$ cat src/rtl/demux6output16bit_reg_pkg.sv
// Shared constants for the registered 1-to-6 write distributor.
// The select codes match the A..F input order of the 6-input 16-bit select mux.
package demux6_pkg;

  localparam int WIDTH  = 16;
  localparam int NOUT   = 6;
  localparam int SEL_W  = 3;
  localparam int WCNT_W = 8;

  localparam logic [WCNT_W-1:0] WCNT_MAX = 8'd255;

  typedef enum logic [SEL_W-1:0] {
    SEL_A = 3'd0,
    SEL_B = 3'd1,
    SEL_C = 3'd2,
    SEL_D = 3'd3,
    SEL_E = 3'd4,
    SEL_F = 3'd5
  } sel_e;

  // Codes 6 and 7 have no destination register.
  function automatic logic sel_legal(input logic [SEL_W-1:0] sel);
    return sel <= SEL_F;
  endfunction

endpackage

$ cat src/rtl/demux6output16bit_reg_if.sv
// Write port and register-file view of the distributor.
// The master drives the write request; the slave presents the holding registers and status.
interface demux6output16bit_reg_if;
  import demux6_pkg::*;

  logic [WIDTH-1:0]  d;
  logic [SEL_W-1:0]  s;
  logic              we;
  logic              clr;

  logic [WIDTH-1:0]  a;
  logic [WIDTH-1:0]  b;
  logic [WIDTH-1:0]  c;
  logic [WIDTH-1:0]  d_out;
  logic [WIDTH-1:0]  e;
  logic [WIDTH-1:0]  f;
  logic [NOUT-1:0]   v;
  logic              err;
  logic [WCNT_W-1:0] wcnt;

  modport master (
    output d, s, we, clr,
    input  a, b, c, d_out, e, f, v, err, wcnt
  );

  modport slave (
    input  d, s, we, clr,
    output a, b, c, d_out, e, f, v, err, wcnt
  );

endinterface

$ cat src/rtl/demux6output16bit_reg_reg16_en.sv
// One holding register: load on enable, synchronous clear has priority over load.
module reg16_en
  import demux6_pkg::*;
(
  input  logic             i_clk,
  input  logic             i_rst_n,
  input  logic             i_clr,
  input  logic             i_en,
  input  logic [WIDTH-1:0] i_d,
  output logic [WIDTH-1:0] o_q
);

  logic [WIDTH-1:0] r_q;

  // NOTE: sequential state uses non-blocking assignments so every flop samples pre-edge values.
  always_ff @(posedge i_clk or negedge i_rst_n) begin
    if (!i_rst_n) begin
      r_q <= '0;
    end else if (i_clr) begin
      r_q <= '0;
    end else if (i_en) begin
      r_q <= i_d;
    end
  end

  assign o_q = r_q;

endmodule

$ cat src/rtl/demux6output16bit_reg.sv
// Registered 1-to-6 distributor: request stage, then commit into one of six holding
// registers, with per-register valid flags, sticky illegal-select flag and write counter.
module demux6output16bit_reg
  import demux6_pkg::*;
(
  input  logic                    i_clk,
  input  logic                    i_rst_n,
  demux6output16bit_reg_if.slave  bus
);

  logic              r_p_we;
  logic [WIDTH-1:0]  r_p_d;
  logic [SEL_W-1:0]  r_p_s;

  logic [NOUT-1:0]   r_v;
  logic              r_err;
  logic [WCNT_W-1:0] r_wcnt;

  logic [NOUT-1:0]   w_en;
  logic              w_legal;
  logic              w_illegal;
  logic [WIDTH-1:0]  w_q [NOUT];

  // NOTE: the pending stage is reset as well, so a request in flight at reset can never commit.
  always_ff @(posedge i_clk or negedge i_rst_n) begin
    if (!i_rst_n) begin
      r_p_we <= 1'b0;
      r_p_d  <= '0;
      r_p_s  <= '0;
    end else if (bus.clr) begin
      r_p_we <= 1'b0;
      r_p_d  <= '0;
      r_p_s  <= '0;
    end else begin
      r_p_we <= bus.we;
      r_p_d  <= bus.d;
      r_p_s  <= bus.s;
    end
  end

  // NOTE: every always_comb output gets a default first so no path leaves it unassigned (no latch).
  always_comb begin
    w_en      = '0;
    w_legal   = r_p_we && sel_legal(r_p_s);
    w_illegal = r_p_we && !sel_legal(r_p_s);
    for (int i = 0; i < NOUT; i++) begin
      w_en[i] = w_legal && (r_p_s == SEL_W'(i));
    end
  end

  always_ff @(posedge i_clk or negedge i_rst_n) begin
    if (!i_rst_n) begin
      r_v    <= '0;
      r_err  <= 1'b0;
      r_wcnt <= '0;
    end else if (bus.clr) begin
      r_v    <= '0;
      r_err  <= 1'b0;
      r_wcnt <= '0;
    end else begin
      r_v <= r_v | w_en;
      if (w_illegal) begin
        r_err <= 1'b1;
      end
      if (w_legal && (r_wcnt != WCNT_MAX)) begin
        r_wcnt <= r_wcnt + WCNT_W'(1);
      end
    end
  end

  for (genvar g = 0; g < NOUT; g++) begin : g_regs
    reg16_en u_reg (
      .i_clk   (i_clk),
      .i_rst_n (i_rst_n),
      .i_clr   (bus.clr),
      .i_en    (w_en[g]),
      .i_d     (r_p_d),
      .o_q     (w_q[g])
    );
  end

  assign bus.a     = w_q[0];
  assign bus.b     = w_q[1];
  assign bus.c     = w_q[2];
  assign bus.d_out = w_q[3];
  assign bus.e     = w_q[4];
  assign bus.f     = w_q[5];
  assign bus.v     = r_v;
  assign bus.err   = r_err;
  assign bus.wcnt  = r_wcnt;

endmodule

$ cat src/flat_wrapper.sv
// flat-port wrapper written by rule: the top's interface ports become plain ports
module demux6output16bit_reg_flat import demux6_pkg::*;
  (i_clk, i_rst_n, bus_d, bus_s, bus_we, bus_clr, bus_a, bus_b, bus_c, bus_d_out, bus_e, bus_f, bus_v, bus_err, bus_wcnt);
  demux6output16bit_reg_if bus_i ();
  input  logic i_clk;
  input  logic i_rst_n;
  input wire logic [$bits(bus_i.d)-1:0] bus_d;
  input wire logic [$bits(bus_i.s)-1:0] bus_s;
  input wire logic [$bits(bus_i.we)-1:0] bus_we;
  input wire logic [$bits(bus_i.clr)-1:0] bus_clr;
  output wire logic [$bits(bus_i.a)-1:0] bus_a;
  output wire logic [$bits(bus_i.b)-1:0] bus_b;
  output wire logic [$bits(bus_i.c)-1:0] bus_c;
  output wire logic [$bits(bus_i.d_out)-1:0] bus_d_out;
  output wire logic [$bits(bus_i.e)-1:0] bus_e;
  output wire logic [$bits(bus_i.f)-1:0] bus_f;
  output wire logic [$bits(bus_i.v)-1:0] bus_v;
  output wire logic [$bits(bus_i.err)-1:0] bus_err;
  output wire logic [$bits(bus_i.wcnt)-1:0] bus_wcnt;
  assign bus_i.d = bus_d;
  assign bus_i.s = bus_s;
  assign bus_i.we = bus_we;
  assign bus_i.clr = bus_clr;
  assign bus_a = bus_i.a;
  assign bus_b = bus_i.b;
  assign bus_c = bus_i.c;
  assign bus_d_out = bus_i.d_out;
  assign bus_e = bus_i.e;
  assign bus_f = bus_i.f;
  assign bus_v = bus_i.v;
  assign bus_err = bus_i.err;
  assign bus_wcnt = bus_i.wcnt;
  demux6output16bit_reg u_core (.i_clk(i_clk), .i_rst_n(i_rst_n), .bus(bus_i));
endmodule
$ cat config.mk
export PLATFORM = ihp-sg13g2
export DESIGN_NAME = demux6output16bit_reg_flat
export DESIGN_NICKNAME = d
export VERILOG_FILES = /design/src/rtl/demux6output16bit_reg_pkg.sv /design/src/rtl/demux6output16bit_reg_if.sv /design/src/rtl/demux6output16bit_reg_reg16_en.sv /design/src/rtl/demux6output16bit_reg.sv /design/src/flat_wrapper.sv
export SDC_FILE = /design/constraint.sdc
export NUM_CORES = 1
export LEC_CHECK = 0
export BUFFER_PORTS_ARGS = -buffer_cell sg13g2_buf_4
export CELL_PAD_IN_SITES_DETAIL_PLACEMENT = 0
export CELL_PAD_IN_SITES_GLOBAL_PLACEMENT = 1
export CORE_MARGIN = 22
export CORE_UTILIZATION = 44
export CTS_CLUSTER_SIZE = 8
export DETAILED_ROUTE_END_ITERATION = 10
export GPL_TIMING_DRIVEN = 1
export MAX_ROUTING_LAYER = Metal4
export PLACE_DENSITY_LB_ADDON = 0.1
export SETUP_SLACK_MARGIN = 0.4
export SLEW_MARGIN = 15
export SYNTH_ARGS = -nofsm -noshare
export SYNTH_HDL_FRONTEND = slang
export SYNTH_HIERARCHICAL = 1
export SYNTH_SLANG_ARGS = --single-unit
$ cat constraint.sdc
create_clock -name i_clk -period 1.6 [get_ports i_clk]
set_input_delay 0.16 -clock i_clk [delete_from_list [all_inputs] [get_ports i_clk]]
set_output_delay 0.16 -clock i_clk [all_outputs]
set_load 0.005 [all_outputs]
==> summary.md, run 1 <==
| Metric | Value |
|---|---|
| Worst hold-check path type | input pin to asynchronous set/reset pin |
| TritonCTS clock tree | done |
| Die height | 198 um |
| Post-synth top area cell | dfrbpq_1 |
| Synth area leaders | dfrbpq_1 (61%), nand2b_1 (8.5%), a21oi_2 (8.3%) |
| Failing checks | fanout limit |
| Status | complete, but fails checks |
| CP Max Fanout | 8 |
| Max Cap Viol | 0 |
| DRC | 0 |
| Die Area | roughly 0.039 mm^2 |
| Post-Route Setup TNS | 0 ns |
| GRT Residual Overflow | 0 |
| Critical Path Start Type | flop |
| Vias/cell | 5.79 |
| Mapped Nets | between 500 and 600 |
| Bufs on Longest Clock Path | 3 |
| Critical Path AT | 1.39 ns |
| FF+latch area | between 0.006 and 0.007 mm^2 |
| Power per Cell Area | between 600 and 700 mW/mm^2 |
| Highest routed layer | Metal4 |
| Post-synth cell types | 21 |
| GP Congestion | approximately 0.68 |
| Max_slew headroom | 88.4% |
| Clk pin slew, worst setup/hold paths | 0.02 ns |
| Row cnt | 40 |
| Initial drt markers | 277 |
| Area grow syn2layout | 37.5% |
| Core Box Area | 0.0232 mm^2 |
| CP Capture Type | flop |
| Sequential fraction of the synthesis area | 61.5% |
| Max-fanout violation count | 1 |
| First-pass GRT wire length | 36.3 mm |
| Critical path class | flop to flop |
| Via Count | 4571 |
| Die W | 198 um |
| Required time of the critical path | 1.84 ns |
| Worst skew pair latency | 0.37 ns |
| Overall routed net length | 24.5 mm |
| Period utilization | 72.3% |
| Clock skew | 0.00679 ns |
| Final Max Slew Viols | 0 |
| Total GRT Usage | 11.7% |
| Final design area excluding fillers | 0.0144 mm^2 |
| Final Critical Period | 1.16 ns |
| IO Pins | 134 |
| Largest net degree at the start of global routing | 17 |
| Routed WL per cell | approximately 31 um |
| Tapcells | 0 |
| Layout net count | between 800 and 900 |
| Final setup fails | 0 |
| Starting Density | about 45% |
| Leak pwr | 679 nW |
| Num CTS Buffers | 49 |
| Yosys top cell area share | 61.5% |
| Fillers | 1135 |
| Metal4 routed wirelength | 332 um |
| Post-Syn Area | 0.0104 mm^2 |
| Commonest non-fill, non-tap cells in the layout | buf_4 (133), dfrbpq_1 (131), nand2_1 (99) |
| Synthesized instance count | 531 |
| Mapped Avg Cell Area | approximately 20 um^2 |
| Multi-input logic area | 0.00349 mm^2 |
| Hpwl dp | 18.0 mm |
| Metal2 WL | 13.2 mm |
| Sink Count | 131 |
| Number of port buffers | about 130 |
| Worst-Margin Slew | 0.290 ns |
| Placed instance area | 0.0124 mm^2 |
| Antenna fix cells | 0 |
| FMAX | 865 MHz |
| Initial antenna violation count | 0 |
| Reg-to-Reg Start | u_core/r_p_we |
| Metal3 WL | 11.0 mm |
| Most common cell after layout, fill and taps aside | buf_4 |
| Hold Vio Cnt, Final | 0 |
| Synth Warn # | 10 |
| CTS Root Cell | buf_8 |
| Number of global-route vias before repair | 4909 |
| RSZ-0062 raised after global routing | true |
| Share of post-route cells with drive strength above 1 | 32.7% |
| CP startpoint | u_core/r_p_we |
| Yosys reg bits | 131 |
| H-tree Lvls | 5 |
| Antenna Nets Post-Route | 0 |
| Drt pass-1 iters | 4 |
| Max VDD drop | 10.8 mV |
[power breakdown]
group | switching, mW | internal, mW
Sequential | 0.0574 | 4.50
Clock | 1.18 | 2.96
Combinational | 0.142 | 0.140
[Yosys cell counts]
| cell | instances |
|---|---|
| nand4_1 | 1 |
| or2_1 | 2 |
| buf_1 | 4 |
| and2_1 | 3 |
| and3_1 | 1 |
| dfrbpq_1 | 131 |
| nor3_1 | 11 |
| nor2_1 | 12 |
| nand3_1 | 5 |
| nand2_1 | 99 |
| nor2b_1 | 23 |
| nand2b_1 | 98 |
| inv_1 | 7 |
| and4_1 | 3 |
| buf_8 | 18 |
| and4_2 | 1 |
| buf_4 | 1 |
| buf_2 | 6 |
| a21oi_2 | 60 |
| a21o_1 | 1 |
| a21oi_1 | 44 |
[kinds of logic after synthesis]
family                 share of synthesized area (%)
AOI/OAI and AO/OA                               12.3
and+or+nand+nor                                 20.9
buffers and inverters                           5.37
DFF                                             61.5
[path summary, 6_finish.rpt]
kind                                                   to  slack (ns)  cells past startpoint
max                         u_core/g_regs[4].u_reg/o_q[9]        0.44                      7
min                                    u_core/bus.wcnt[3]        0.11                      2
max reg2reg                 u_core/g_regs[4].u_reg/o_q[9]        0.44                      7
min reg2reg                                u_core/bus.err        0.30                      2
max in group asynchronous   u_core/g_regs[2].u_reg/o_q[4]        1.04                      3
min in group i_clk         u_core/g_regs[2].u_reg/o_q[11]        0.12                      3
[critical path: stages (launching register included)]
cell and delay [ns]:
dfrbpq_1 0.18, buf_1 0.15, nand2_1 0.13, nor3_2 0.15, buf_8 0.11, buf_1 0.14, nand2b_1 0.12, a21oi_2 0.06
[state kept, by name, indices dropped and copies added, names as in the netlist]
name,cells
u_core/r_p_s,3
u_core/r_p_d,16
u_core/bus.wcnt,8
u_core/r_p_we,1
u_core/bus.v,6
u_core/g_regs.u_reg/o_q,96
u_core/bus.err,1
[area by class of cell]
cell class                 count  area share (%)
clock inverter                 3           0.114
clock buffer                  49            10.5
multi-input combinational    364            24.3
timing repair buffer         235            20.1
inverter                       7           0.265
sequential                   131            44.7
[metrics by stage]
step                      utilization, %  setup slack [ns]  cells  hold slack [ns]  total power [mW]
after floorplan                        -             0.448    531            0.213              4.67
after global placement              53.6             0.346    716            0.291              4.83
after detailed placement            53.6             0.297    716            0.298              4.83
after CTS                           61.6             0.396    788            0.108              9.01
after global routing                61.8             0.385    789            0.112              9.20
final                               61.8             0.444    789            0.114              8.98
[repair_timing]
item,4_1_cts,5_1_grt
hold buffers,20,0
setup endpoints to repair,29,54
gates resized for setup,3,9
pin swaps,0,1
hold endpoints to repair,20,0
gates cloned,0,0
setup buffers,0,1
[per-layer routing]
metal,vias up,global-route usage [%]
Metal5,-,-
Metal4,0,0
Metal3,40,13.4
Metal2,2156,21.1
Metal1,2375,-
Note: power is estimated with default switching activity, not from simulation.
==> inputs of run 2 (changes only) <==
- clock period: 1.6 -> 1.2 ns (I/O delays scaled with it)
==> run 2 against run 1 <==
  * The flow still finishes with violations (fanout limit)
  * Combinational power increased by 96%
  * Global-route usage increased by 0.51 points
  * Via count increased by 13%
  * Core utilization increased by 15 points
  * Critical endpoint is now u_core/bus.wcnt[1]
  * Routed wire length increased by 13%
  * Sequential share of layout area decreased by 7.7 points
  * Cell count increased by 15%
  * Critical path type unchanged
  * Largest cell class unchanged
  * Sequential power increased by 34%
  * Count of clock-buffer cells in the layout increased by 1
  * Register-to-register slack got worse by 0.31 ns
  * Non-clock buffer count increased by 118
==> summary.md, run 2 (synthesis gave the netlist of run 1 again) <==
| Metric | Value |
|---|---|
| Most common cell after layout, fill and taps aside | buf_1 |
| GRT Residual Overflow | 0 |
| Hpwl dp | between 15 and 20 mm |
| Period utilization | between 80% and 90% |
| Critical path class | flop to flop |
| IO Pins | 134 |
| Vias/cell | 5.69 |
| Max_slew headroom | approximately 87% |
| Die height | 198 um |
| Failing checks | fanout limit |
| H-tree Lvls | 5 |
| CP Capture Type | flop |
| Critical Path Start Type | flop |
| Largest net degree at the start of global routing | 17 |
| Overall routed net length | 27.6 mm |
| Final design area excluding fillers | 0.0179 mm^2 |
| Worst-Margin Slew | 0.331 ns |
| Sink Count | 131 |
| First-pass GRT wire length | 38.2 mm |
| Row cnt | 40 |
| Initial antenna violation count | 0 |
| Tapcells | 0 |
| Placed instance area | roughly 0.013 mm^2 |
| Antenna Nets Post-Route | 0 |
| Starting Density | 44.9% |
| RSZ-0062 raised after global routing | true |
| Number of port buffers | approximately 130 |
| Power per Cell Area | 684 mW/mm^2 |
| Final cell count without fillers | 908 |
| FMAX | around 940 MHz |
| Drt pass-1 iters | 4 |
| Share of post-route cells with drive strength above 1 | 61.7% |
| Hold Vio Cnt, Final | 0 |
| Routed WL per cell | 30.4 um |
| Final Max Slew Viols | 0 |
| Total GRT Usage | 12.2% |
| Minimum hold slack | 0.0563 ns |
| Num CTS Buffers | 49 |
| Layout net count | 929 |
| Initial drt markers | 272 |
| Worst hold-check path type | input pin to flop |
| Commonest non-fill, non-tap cells in the layout | buf_1 (125), buf_8 (115), dfrbpq_2 (109) |
| Critical Path AT | 1.31 ns |
| Total Power | 12.2 mW |
| Bufs on Longest Clock Path | 3 |
| Worst skew pair latency | 0.37 ns |
| Final setup fails | 0 |
| Leak pwr | 559 nW |
| Area grow syn2layout | 71.4% |
| TritonCTS clock tree | done |
| Via Count | 5168 |
| Max VDD drop | about 12 mV |
| Clk pin slew, worst setup/hold paths | 0.02 ns |
| Fillers | between 800 and 900 |
| Cells after DPL | 720 |
| Antenna fix cells | 0 |
| Required time of the critical path | about 1.4 ns |
| Max-fanout violation count | 1 |
| Core Box Area | around 0.023 mm^2 |
| Clock skew | 0.00714 ns |
| CTS Root Cell | buf_8 |
| CP Max Fanout | 4 |
| Max reg flops | 96 |
| GP Congestion | between 0.6 and 0.7 |
| Number of global-route vias before repair | 5112 |
| DRC | 0 |
| Status | complete, but fails checks |
| Post-Route Setup TNS | 0 ns |
| Max Cap Viol | 0 |
| Die Area | approximately 0.039 mm^2 |
| Final Critical Period | about 1.1 ns |
| Die W | 198 um |
## run 2: changes by cell type in the layout (fill, tap and decap cells not counted), sizes merged
| cell | delta |
|---|---|
| dlygate4sd3 | +2 |
| buf | +117 |
## run 2: per-stage QoR
| step | utilization [%] | worst slack [ns] |
|---|---|---|
| finish | 77.0 | 0.137 |
| global route | 77.0 | 0.0554 |
| CTS | 69.0 | 0.182 |
| detailed placement | 54.8 | -0.0182 |
| global placement | 54.7 | 0.129 |
| floorplan | - | 0.190 |
## run 2: final timing paths
path	from	to	slack, ns	cells after the start
worst max-delay path	u_core/r_p_s[2]	u_core/bus.wcnt[1]	0.14	9
worst min-delay path	bus_clr	u_core/bus.v[2]	0.06	3
worst max register to register	u_core/r_p_s[2]	u_core/bus.wcnt[1]	0.14	9
worst min register to register	u_core/bus.err	u_core/bus.err	0.30	2
max in group asynchronous	i_rst_n	u_core/r_p_s[0]	0.77	2
min in group asynchronous	i_rst_n	u_core/bus.v[0]	0.09	2
## run 2: layout make-up
class                           instances  area [um^2]  area share, %
Clock buffer                           50         1510           8.45
Clock inverter                          3         16.3         0.0913
Inverter                                7         38.1          0.213
Multi-Input combinational cell        364         4030           22.5
Sequential cell                       131         6620           37.0
Timing Repair Buffer                  353         5680           31.7
## run 2: what timing repair did
item	CTS	global route
pin swaps	60	58
endpoints found under the setup margin	151	220
hold buffers	22	0
gates resized for setup	176	202
hold endpoints to repair	22	0
setup buffers	32	81
## run 2: critical path, stage by stage, from the launching register on
cell      delay (ns)
dfrbpq_2        0.18
buf_2           0.09
buf_8           0.08
buf_2           0.08
nand2_2         0.06
buf_2           0.09
nand3_1         0.10
buf_1           0.10
a21oi_2         0.09
a21oi_2         0.07
## run 2: layer usage
metal,vias to the layer above,wire length (um),global-route usage (%)
Metal1,2608,-,-
Metal2,2458,15600,22.5
Metal3,102,11500,13.6
Metal4,0,539,0.0682
Metal5,-,0,-
## run 2: report_power, final
group          switching, mW  total (mW)  internal [mW]
logic                  0.237       0.554          0.317
clock network           1.62        5.58           3.96
registers             0.0896        6.11           6.02
total                   1.95        12.2           10.3
